### config.mk
export PLATFORM = ihp-sg13g2
export DESIGN_NAME = sanduba_dispense_arbiter
export DESIGN_NICKNAME = d
export VERILOG_FILES = /design/src/rtl/sanduba_dispense_arbiter.sv
export SDC_FILE = /design/constraint.sdc
export NUM_CORES = 1
export LEC_CHECK = 0
export BUFFER_PORTS_ARGS = -buffer_cell sg13g2_buf_2
export CAP_MARGIN = 10
export CELL_PAD_IN_SITES_DETAIL_PLACEMENT = 0
export CELL_PAD_IN_SITES_GLOBAL_PLACEMENT = 1
export CORE_MARGIN = 30
export CORE_UTILIZATION = 35
export CTS_BUF_LIST = sg13g2_buf_2 sg13g2_buf_4 sg13g2_buf_8
export DETAILED_ROUTE_END_ITERATION = 8
export PLACE_DENSITY_LB_ADDON = 0.1
export SLEW_MARGIN = 20
export SYNTH_ARGS = -nofsm -noshare
export SYNTH_HDL_FRONTEND = slang
export SYNTH_SLANG_ARGS = --single-unit
### constraint.sdc
create_clock -name clock -period 1.23 [get_ports clock]
set_clock_uncertainty 0.05 [all_clocks]
set_input_delay 0 -clock clock [delete_from_list [all_inputs] [get_ports clock]]
set_output_delay 0 -clock clock [all_outputs]
set_load 0.005 [all_outputs]
### src/rtl/sanduba_dispense_arbiter.sv
// Round-robin share of one sandwich dispenser among N_REQ front-ends, with per-item stock and a delivery timeout.
// Latency: req -> gnt 1 cycle, -> disp_start 2 cycles, done/fail within 4+TTD of grant; req is a held level, no backpressure beyond gnt.
module sanduba_dispense_arbiter #(
  parameter int N_REQ      = 2,
  parameter int TTD        = 10,
  parameter int STOCK_W    = 4,
  parameter int STOCK_INIT = 8
) (
  input  logic               clock,
  input  logic               reset,
  input  logic [N_REQ-1:0]   req,
  input  logic [2*N_REQ-1:0] item,
  input  logic               disp_ack,
  input  logic               reload,
  output logic [N_REQ-1:0]   gnt,
  output logic [N_REQ-1:0]   done,
  output logic [N_REQ-1:0]   fail,
  output logic               disp_start,
  output logic [1:0]         disp_item,
  output logic               busy,
  output logic [2:0]         stock_empty
);

  localparam int IW = (N_REQ > 1) ? $clog2(N_REQ) : 1;
  localparam int TW = (TTD > 1) ? $clog2(TTD) : 1;

  typedef enum logic [2:0] {
    S_IDLE,
    S_CHECK,
    S_FIRE,
    S_WAIT,
    S_RESP
  } state_t;

  state_t               state_q, state_d;
  logic [IW-1:0]        ptr_q, w_q, win, cand;
  logic                 win_vld;
  logic [1:0]           item_q;
  logic [TW-1:0]        timer_q;
  logic                 ok_q, ok_d;
  logic [STOCK_W-1:0]   stock_q [3];
  logic [STOCK_W-1:0]   stock_sel;
  logic [N_REQ-1:0]     w_oh;
  logic                 timeout;

  // First requester at or above ptr, wrapping around.
  always_comb begin
    win     = '0;
    win_vld = 1'b0;
    cand    = '0;
    for (int i = N_REQ - 1; i >= 0; i--) begin
      cand = IW'((int'(ptr_q) + i) % N_REQ);
      if (req[cand]) begin
        win     = cand;
        win_vld = 1'b1;
      end
    end
  end

  always_comb begin
    stock_sel = '0;
    for (int k = 0; k < 3; k++) begin
      if (item_q == 2'(k + 1)) stock_sel = stock_q[k];
    end
  end

  assign timeout = (timer_q == TW'(TTD - 1));

  always_comb begin
    state_d = state_q;
    ok_d    = ok_q;
    case (state_q)
      S_IDLE:  if (win_vld) state_d = S_CHECK;
      S_CHECK: begin
        if (item_q == 2'b00 || stock_sel == '0) begin
          ok_d    = 1'b0;
          state_d = S_RESP;
        end else begin
          state_d = S_FIRE;
        end
      end
      S_FIRE:  state_d = S_WAIT;
      S_WAIT: begin
        if (disp_ack) begin
          ok_d    = 1'b1;
          state_d = S_RESP;
        end else if (timeout) begin
          ok_d    = 1'b0;
          state_d = S_RESP;
        end
      end
      S_RESP:  state_d = S_IDLE;
      default: state_d = S_IDLE;
    endcase
  end

  always_ff @(posedge clock) begin
    if (reset) begin
      state_q <= S_IDLE;
      ptr_q   <= '0;
      w_q     <= '0;
      item_q  <= 2'b00;
      timer_q <= '0;
      ok_q    <= 1'b0;
    end else begin
      state_q <= state_d;
      ok_q    <= ok_d;
      if (state_q == S_IDLE && win_vld) begin
        w_q    <= win;
        item_q <= item[{win, 1'b0} +: 2];
      end
      if (state_q == S_FIRE) begin
        timer_q <= '0;
      end else if (state_q == S_WAIT && !disp_ack && !timeout) begin
        timer_q <= timer_q + 1'b1;
      end
      if (state_q == S_RESP) begin
        ptr_q <= (w_q == IW'(N_REQ - 1)) ? '0 : w_q + 1'b1;
      end
    end
  end

  // Reload overrides a same-cycle decrement; CHECK guarantees stock > 0 here.
  always_ff @(posedge clock) begin
    for (int k = 0; k < 3; k++) begin
      if (reset || reload) begin
        stock_q[k] <= STOCK_W'(STOCK_INIT);
      end else if (state_q == S_WAIT && disp_ack && item_q == 2'(k + 1)) begin
        stock_q[k] <= stock_q[k] - 1'b1;
      end
    end
  end

  assign w_oh       = N_REQ'(1) << w_q;
  assign busy       = (state_q != S_IDLE);
  assign gnt        = busy ? w_oh : '0;
  assign done       = (state_q == S_RESP && ok_q) ? w_oh : '0;
  assign fail       = (state_q == S_RESP && !ok_q) ? w_oh : '0;
  assign disp_start = (state_q == S_FIRE);
  assign disp_item  = item_q;

  always_comb begin
    for (int k = 0; k < 3; k++) stock_empty[k] = (stock_q[k] == '0);
  end

endmodule

==> results of run 1 <==
[placed cells by master, fill, tap and decap left out, drive strengths merged]
master	n
nor2	25
dlygate4sd3	1
nor2b	6
nand2	5
nor4	9
xor2	1
mux2	3
or2	4
a21oi	4
and2	5
a21o	3
a22oi	4
dfrbpq	24
o21ai	6
or3	2
nor3	12
tiehi	24
xnor2	10
nand4	3
buf	34
inv	13
nand3	3
[metal layers]
layer / up-vias / wire, um / track usage
Metal1: 609 / - / -
Metal2: 467 / 2530 / 0.0775
Metal3: 8 / 1820 / 0.0481
Metal4: 0 / 35 / 0
Metal5: - / 0 / 0
[power by group]
part	switching [mW]	total, mW	internal [mW]
Combinational	0.0990	0.174	0.0748
Clock	0.166	0.316	0.150
Sequential	0.0203	1.09	1.07
[final cells by class]
cell class              instances  area [um2]
fillers                       426        3630
flip-flops and latches         24        1180
multi-input cells             105        1090
repair buffers                 30         267
tie cells                      24         174
clock buffers                   5        72.6
inverters                      13        70.8
[cell usage after synthesis]
master,number,area (um2)
nor2_1,25,181
dfrbpq_1,24,1180
inv_1,13,70.8
nor3_1,11,99.8
xnor2_1,10,145
nor4_1,8,87.1
o21ai_1,6,54.4
and2_1,5,45.4
a21oi_1,4,36.3
a22oi_1,4,43.4
nand2_1,4,29.0
nor2b_1,4,36.3
or2_1,4,36.3
a21o_1,3,38.1
mux2_1,3,54.4
nand3_1,3,27.2
nand4_1,3,32.7
nor2b_2,2,25.4
buf_1,1,7.26
buf_4,1,14.5
buf_8,1,23.6
nand2_2,1,10.9
nor3_2,1,16.3
nor4_2,1,21.8
or3_1,1,12.7
or3_2,1,14.5
tiehi,1,7.26
xor2_1,1,14.5
[cell families (layout without fill, tap and decap cells)]
| kind of cell | after synthesis | after routing | synth area share |
|---|---|---|---|
| and+or+nand+nor | 74 | 74 | 0.287 |
| buffers and inverters | 16 | 48 | 0.0492 |
| xor gates and xnor gates | 11 | 11 | 0.0676 |
| other | 1 | 24 | 0.00307 |
| muxes | 3 | 3 | 0.0230 |
| DFF | 24 | 24 | 0.498 |
| AOI/OAI and AO/OA | 17 | 17 | 0.0729 |
[through the flow]
stage / worst slack (ns) / setup TNS (ns) / hold slack [ns]
2_1_floorplan: 0.162 / 0 / 0.0704
6_report: 0.0609 / 0 / 0.00598
3_5_place_dp: 0.0950 / 0 / 0.173
5_1_grt: -0.0133 / -0.0133 / 0.0159
3_3_place_gp: 0.102 / 0 / 0.169
4_1_cts: 0.0725 / 0 / 0.00960
[state kept, by name (all words and copies together) (netlist names)]
| register | count |
|---|---|
| stock_q | 12 |
| timer_q | 4 |
| ptr_q | 1 |
| ok_q | 1 |
| w_q | 1 |
| state_q | 3 |
| disp_item | 2 |
[what timing repair did]
action                                  CTS  global route
gates resized for setup                   0             2
endpoints found under the hold margin     2             0
endpoints found under the setup margin    0             3
hold buffers                              1             0
[worst max-delay path: stages, from the launching register on]
cell and delay, ns:
dfrbpq_1 0.21, nor2b_2 0.20, nand3_1 0.21, nor3_1 0.20
xnor2_1 0.13, nor2_1 0.05
[worst min-delay path by stage]
stage / endpoint / slack [ns] / cells after the start
after floorplan: stock_q[1][3]$_SDFFCE_PN1P_ / 0.07 / 2
after global placement: stock_q[1][3]$_SDFFCE_PN1P_ / 0.17 / 3
after detailed placement: stock_q[1][3]$_SDFFCE_PN1P_ / 0.17 / 3
after CTS: stock_q[1][3]$_SDFFCE_PN1P_ / 0.01 / 3
after global routing: stock_q[1][3]$_SDFFCE_PN1P_ / 0.02 / 3
final: stock_q[2][3]$_SDFFCE_PN1P_ / 0.006 / 3
==> impl_metrics.ini, run 1 <==
[outcome]
status = complete, no violations

[critical_path]
path_class = register to register
worstPathMaxFanout = 7
start_kind = register
rr_worst_depth = 5
endpoint = stock_q[1][1]$_SDFFCE_PN0P_
worstSetupStartpoint = state_q[0]$_SDFFE_PP0P_
critPathRequiredTime_ns = 1.25
reg2reg_from = state_q[0]$_SDFFE_PP0P_
r2r_end = stock_q[1][1]$_SDFFCE_PN0P_
endpoint_kind = register
cp_data_arrival_time_ns = 1.19
r2r_slack_ns = 0.06

[floorplan]
dieArea_um2 = 20200
nWellTaps = 0
die_w_um = 142
std_cell_rows = 21
die_h_um = 142
io_pins = 23
core_region_area_um2 = 6480
start_util = 0.365

[routing]
via_per_inst = 5.39
dr.first_iter.drc_count = 82
drt-pass1-iter-count = 4
vias = 1084
ant_nets = 0
drc = 0
wirelength_um = 4390
post_drt_wl_per_cell_um = 21.8

[clock_tree]
cts-root-buf = buf_4
clock_sinks = 24
cts_tree = built
clockBufferDepth = 2
clk_pin_slew_ns = 0.05
cts_inserted_buffers = 5
clk_latency_ns = 0.19
cts-htree-levels = 2
cts_setup_buffers = 0

[placement]
dpl_cell_area_um2 = 2730
gp_congestion = 0.528
dp.cells = 195
io_buffers = 22
post-dp-hpwl_um = 3590

[cells_and_area]
instances_no_fill = 201
syn2layout_area_growth_pct = 20.4
n_antenna_cell = 0
drive_gt1_frac = 0.174
postLayoutCoreUtil = 0.439
final_area_um2 = 2840
layout.nets = 213

[timing]
worstMarginPinSlew_ns = 0.287
final_max_slew_viol_count = 0
relSlewSlack = 0.886
finalHoldViolCount = 0
drv_fanout = 0
fmax_mhz = 855
min_period_ns = 1.17
setup_viol = 0
rsz0062_at_grt = true
finalCritPeriodShare = 0.950

[yosys]
synth_area_per_cell_um2 = 16.2
syn_area_um2 = 2360
ys_ff_latch = 24
yosys_warnings = 1
ys_types = 28
syn-instance-count = 146
ys_seq_area_frac = 0.498

[grt]
grt_pass1_wl_um = 6790
grt_pass1_vias = 1136
antenna_found_initial = 0
grt-ovfl-total = 0
grt_max_degree = 9
grt_usage = 0.0306

[power_and_ir_drop]
irDropWorstVdd_mv = 3.38
cellPowerDensity_nw_per_um2 = 557
power_mw = 1.58
power.leakage_nw = 231

[hold_path]
hp-start = reset
hp-class = primary input to register

[flow_run]
drv_cap = 0
(Power assumes the default switching activity.)
==> inputs of run 2 (changes only) <==
--- a/config.mk
+++ b/config.mk
@@ -5,6 +5,7 @@
 export SDC_FILE = /design/constraint.sdc
 export NUM_CORES = 1
 export LEC_CHECK = 0
+export ABC_AREA = 0
 export BUFFER_PORTS_ARGS = -buffer_cell sg13g2_buf_2
 export CAP_MARGIN = 10
 export CELL_PAD_IN_SITES_DETAIL_PLACEMENT = 0
@@ -14,6 +15,7 @@
 export CTS_BUF_LIST = sg13g2_buf_2 sg13g2_buf_4 sg13g2_buf_8
 export DETAILED_ROUTE_END_ITERATION = 8
 export PLACE_DENSITY_LB_ADDON = 0.1
+export RECOVER_POWER = 50
 export SLEW_MARGIN = 20
 export SYNTH_ARGS = -nofsm -noshare
 export SYNTH_HDL_FRONTEND = slang
==> run 2 against run 1 <==
  * Sequential power about the same
  * Critical path type unchanged
  * Critical path depth is the same
  * Die area unchanged
  * Final cell count unchanged
==> impl_metrics.ini, run 2 (synthesized netlist as in run 1, its figures left out) <==
[clock_tree]
cts-root-buf = buf_4
clk_latency_ns = 0.19
clockBufferDepth = 2
cts_inserted_buffers = 5
clk_pin_slew_ns = 0.05
clock_sinks = 24
cts-htree-levels = 2
cts_tree = built

[grt]
antenna_found_initial = 0
metal4_usage = 0
grt_pass1_wl_um = 6790
use_metal3 = 0.0481
grt-ovfl-total = 0
grt_use_metal2 = 0.0775
grt_max_degree = 9
grt_usage = 0.0306
grt_pass1_vias = 1136
globalRoute.busiestLayer = Metal2

[flow_run]
drv_cap = 0

[timing]
relSlewSlack = 0.886
finalHoldViolCount = 0
fmax_mhz = 856
min_period_ns = 1.17
setup_viol = 0
worstMarginPinSlew_ns = 0.287
rsz0062_at_grt = true
drv_fanout = 0
finalCritPeriodShare = 0.950
setup_tns_ns = 0
final_max_slew_viol_count = 0

[cells_and_area]
fillers = 423
instances_no_fill = 201
largestRegisters = stock_q: 12 flops, timer_q: 4 flops, state_q: 3 flops
final_cell_mix = nor2_1 (25), dfrbpq_1 (24), tiehi (24), buf_2 (16)
top_register = stock_q
n_antenna_cell = 0
syn2layout_area_growth_pct = 19.5
layout.nets = 213
drive_gt1_frac = 0.139
multiInputGateArea_um2 = 1070
largest_reg_flops = 12
seq_area_um2 = 1180
final_common_cell = nor2_1

[routing]
drt-pass1-iter-count = 4
post_drt_wl_per_cell_um = 21.7
dr.first_iter.drc_count = 66
ant_nets = 0
via_per_inst = 5.37
drc = 0
wirelength_um = 4370
vias = 1079

[floorplan]
io_pins = 23
die_w_um = 142
core_region_area_um2 = 6480
start_util = 0.365
die_h_um = 142
std_cell_rows = 21
nWellTaps = 0
dieArea_um2 = 20200

[power_and_ir_drop]
cellPowerDensity_nw_per_um2 = 559
irDropWorstVdd_mv = 3.38
power_mw = 1.58
power.leakage_nw = 233

[placement]
dp.cells = 195
post-dp-hpwl_um = 3590
io_buffers = 22
gp_congestion = 0.528

[critical_path]
path_class = register to register
worstPathMaxFanout = 7
start_kind = register
critPathRequiredTime_ns = 1.25
cp_data_arrival_time_ns = 1.19
r2r_slack_ns = 0.06
endpoint_kind = register

[hold_path]
hp-class = primary input to register

[outcome]
status = complete, no violations
[run 2: changes by cell type in the layout (fill, tap and decap cells not counted)]
cell	change
buf_1	+6
buf_2	-6
nor4_1	+1
nor4_2	-1
[run 2: metrics by stage]
stage | cell area [um2] | utilization | hold slack, ns | setup WS, ns
after CTS | 2820 | 0.436 | 0.00960 | 0.0725
after detailed placement | 2730 | 0.422 | 0.173 | 0.0950
final | 2820 | 0.436 | 0.00587 | 0.0613
after global placement | 2730 | 0.422 | 0.169 | 0.102
after global routing | 2820 | 0.436 | 0.0159 | -0.0133
after floorplan | 2530 | - | 0.0704 | 0.162
[run 2: what timing repair did]
item                                    4_1_cts  5_1_grt
resized for setup                             0        2
endpoints found under the setup margin        0        3
setup buffers                                 0        0
hold buffers                                  1        0
endpoints found under the hold margin         2        0
[run 2: power breakdown]
part           switching (mW)  internal (mW)
logic                  0.0986         0.0690
registers              0.0201           1.07
clock network           0.166          0.150
total                   0.285           1.29
[run 2: worst paths after layout]
| check | startpoint | to | cells past startpoint |
|---|---|---|---|
| max | state_q[0]$_SDFFE_PP0P_ | stock_q[1][1]$_SDFFCE_PN0P_ | 5 |
| min | reset | stock_q[2][3]$_SDFFCE_PN1P_ | 3 |
| max reg2reg | state_q[0]$_SDFFE_PP0P_ | stock_q[1][1]$_SDFFCE_PN0P_ | 5 |
| min reg2reg | stock_q[0][3]$_SDFFCE_PN1P_ | stock_q[0][3]$_SDFFCE_PN1P_ | 2 |
[run 2: final cells by class]
class,count,share of cell area
multi-input cells,105,0.380
flip-flops and latches,24,0.416
clock buffers,5,0.0257
repair buffers,30,0.0906
inverters,13,0.0251
tie cells,24,0.0617
[run 2: per-layer routing]
metal	routed length, um	vias up
Metal2	2520	461
Metal3	1810	9
Metal1	-	609
Metal5	0	-
Metal4	39	0
[run 2: worst max-delay path, stage by stage, from the launching register on]
cell,delay [ns]
dfrbpq_1,0.21
nor2b_2,0.20
nand3_1,0.21
nor3_1,0.20
xnor2_1,0.13
nor2_1,0.05
==> inputs of run 3 (changes only) <==
--- a/config.mk
+++ b/config.mk
@@ -14,8 +14,10 @@
 export CORE_UTILIZATION = 35
 export CTS_BUF_LIST = sg13g2_buf_2 sg13g2_buf_4 sg13g2_buf_8
 export DETAILED_ROUTE_END_ITERATION = 8
-export PLACE_DENSITY_LB_ADDON = 0.1
+export GPL_TIMING_DRIVEN = 0
+export PLACE_DENSITY = 0.63
 export RECOVER_POWER = 50
+export SKIP_LAST_GASP = 1
 export SLEW_MARGIN = 20
 export SYNTH_ARGS = -nofsm -noshare
 export SYNTH_HDL_FRONTEND = slang
==> run 3 against run 2 <==
  * Core utilization up 1.6 points
  * Critical path depth up 1
  * Die area unchanged
  * Hold slack better by 0.045 ns
  * Critical endpoint is now timer_q[3]$_SDFFE_PP0P_
  * Largest cell class unchanged
==> impl_metrics.ini, run 3 (synthesized netlist as in run 1, its figures left out) <==
[outcome]
status = complete, no violations

[critical_path]
worstPathMaxFanout = 5
r2r_end = timer_q[3]$_SDFFE_PP0P_
endpoint = timer_q[3]$_SDFFE_PP0P_
path_class = register to register
critPathRequiredTime_ns = 1.26
r2r_slack_ns = 0.08
start_kind = register
cp_top_family = simple AND/OR/NAND/NOR gates
cp_data_arrival_time_ns = 1.18
critical_path.n_buffers_inverters = 1
crit_chain = nor2b_2 > buf_1 > and2_1 > nand4_1 > xnor2_1 > nor2_1
cp.depth = 6
slowest_stage = dfrbpq_1
endpoint_kind = register
rr_worst_depth = 6
worstSetupStartpoint = state_q[0]$_SDFFE_PP0P_
cp_slowest_stage_delay_ns = 0.22
reg2reg_from = state_q[0]$_SDFFE_PP0P_

[timing]
finalCritPeriodShare = 0.939
final_max_slew_viol_count = 0
relSlewSlack = 0.902
finalHoldViolCount = 0
fmax_mhz = 866
rsz0062_at_grt = false
drv_fanout = 0
setup_viol = 0
worstMarginPinSlew_ns = 0.247
min_period_ns = 1.15

[cells_and_area]
n_antenna_cell = 0
largestRegisters = stock_q: 12 flops, timer_q: 4 flops, state_q: 3 flops
final_area_um2 = 2930
drive_gt1_frac = 0.148
layout.nets = 221
syn2layout_area_growth_pct = 23.9
final_common_cell = nor2_1
largest_reg_flops = 12
instances_no_fill = 209
final_cell_mix = nor2_1 (25), tiehi (24), dfrbpq_1 (23), buf_1 (19), buf_2 (14)
top_register = stock_q

[power_and_ir_drop]
clkPwrFrac = 0.201
power.leakage_nw = 233
combPwrFrac = 0.115
irDropWorstVdd_mv = 2.48
power_mw = 1.60
p_sw_frac = 0.183
p_seq_frac = 0.684
power.internal_mw = 1.31
cellPowerDensity_nw_per_um2 = 548
p_sw_mw = 0.293

[clock_tree]
clk_latency_ns = 0.19
cts_inserted_buffers = 5
clockBufferDepth = 2
clock_sinks = 24
cts-root-buf = buf_4
clk_pin_slew_ns = 0.05
cts-htree-levels = 2
cts_tree = built

[grt]
grt_pass1_wl_um = 6840
antenna_found_initial = 0
grt_max_degree = 9
grt_usage = 0.0309
grt-ovfl-total = 0
grt_pass1_vias = 1102

[floorplan]
nWellTaps = 0
std_cell_rows = 21
die_w_um = 142
core_region_area_um2 = 6480
io_pins = 23
die_h_um = 142
dieArea_um2 = 20200
start_util = 0.365

[placement]
io_buffers = 22
dpl_cell_area_um2 = 2750
gp_congestion = 0.501
post-dp-hpwl_um = 3550
dp.cells = 194

[routing]
dr.first_iter.drc_count = 61
via_per_inst = 5.29
drc = 0
vias = 1106
drt-pass1-iter-count = 4
post_drt_wl_per_cell_um = 21.3
wirelength_um = 4460
ant_nets = 0

[flow_run]
drv_cap = 0

[hold_path]
whs_path_depth = 4
hp-class = primary input to register
-- run 3: what timing repair did --
action | 4_1_cts | 5_1_grt
cloned | 0 | 0
pin swaps | 2 | 3
setup buffers | 4 | 4
setup endpoints to repair | 13 | 9
gates resized for setup | 6 | 0
endpoints found under the hold margin | 4 | 0
hold buffers | 2 | 0
-- run 3: worst min path at each step --
stage,from,slack [ns],endpoint
finish,item[3],0.05,disp_item[1]$_SDFFE_PP0P_
global route,item[3],0.05,disp_item[1]$_SDFFE_PP0P_
CTS,item[3],0.04,disp_item[1]$_SDFFE_PP0P_
detailed placement,reload,0.16,stock_q[1][3]$_SDFFCE_PN1P_
global placement,reload,0.16,stock_q[2][3]$_SDFFCE_PN1P_
floorplan,reload,0.07,stock_q[1][3]$_SDFFCE_PN1P_
-- run 3: area by class of cell --
cell class	instances	area, um2
Fill cell	405	3550
Sequential cell	24	1180
Multi-Input combinational cell	105	1070
Timing Repair Buffer	35	314
Tie cell	24	174
Clock buffer	5	72.6
Inverter	13	70.8
Buffer	3	45.4
-- run 3: per-stage QoR --
stage	setup slack, ns	setup TNS, ns	hold WS, ns	util
6_report	0.0751	0	0.0507	0.452
5_1_grt	0.00312	0	0.0499	0.452
4_1_cts	0.0131	0	0.0426	0.450
3_5_place_dp	-0.151	-0.829	0.163	0.425
3_3_place_gp	0.0186	0	0.159	0.421
2_1_floorplan	0.162	0	0.0704	-
-- run 3: tightest hold or removal path: stages --
cell,delay [ns]
buf_2,0.06
mux2_1,0.11
nor2_1,0.06
nor3_1,0.04
-- run 3: power groups by stage --
stage | registers, mW | logic [mW] | clock network [mW]
after global routing | 1.10 | 0.207 | 0.353
after detailed placement | 1.11 | 0.175 | 0
after global placement | 1.11 | 0.171 | 0
after floorplan | 1.10 | 0.111 | 0
after CTS | 1.10 | 0.188 | 0.331
final | 1.10 | 0.185 | 0.322
-- run 3: per-layer routing --
layer	global-route usage	vias to the layer above	wire, um
Metal3	0.0481	16	1850
Metal1	-	618	-
Metal2	0.0788	472	2560
Metal5	0	-	0
Metal4	0	0	47
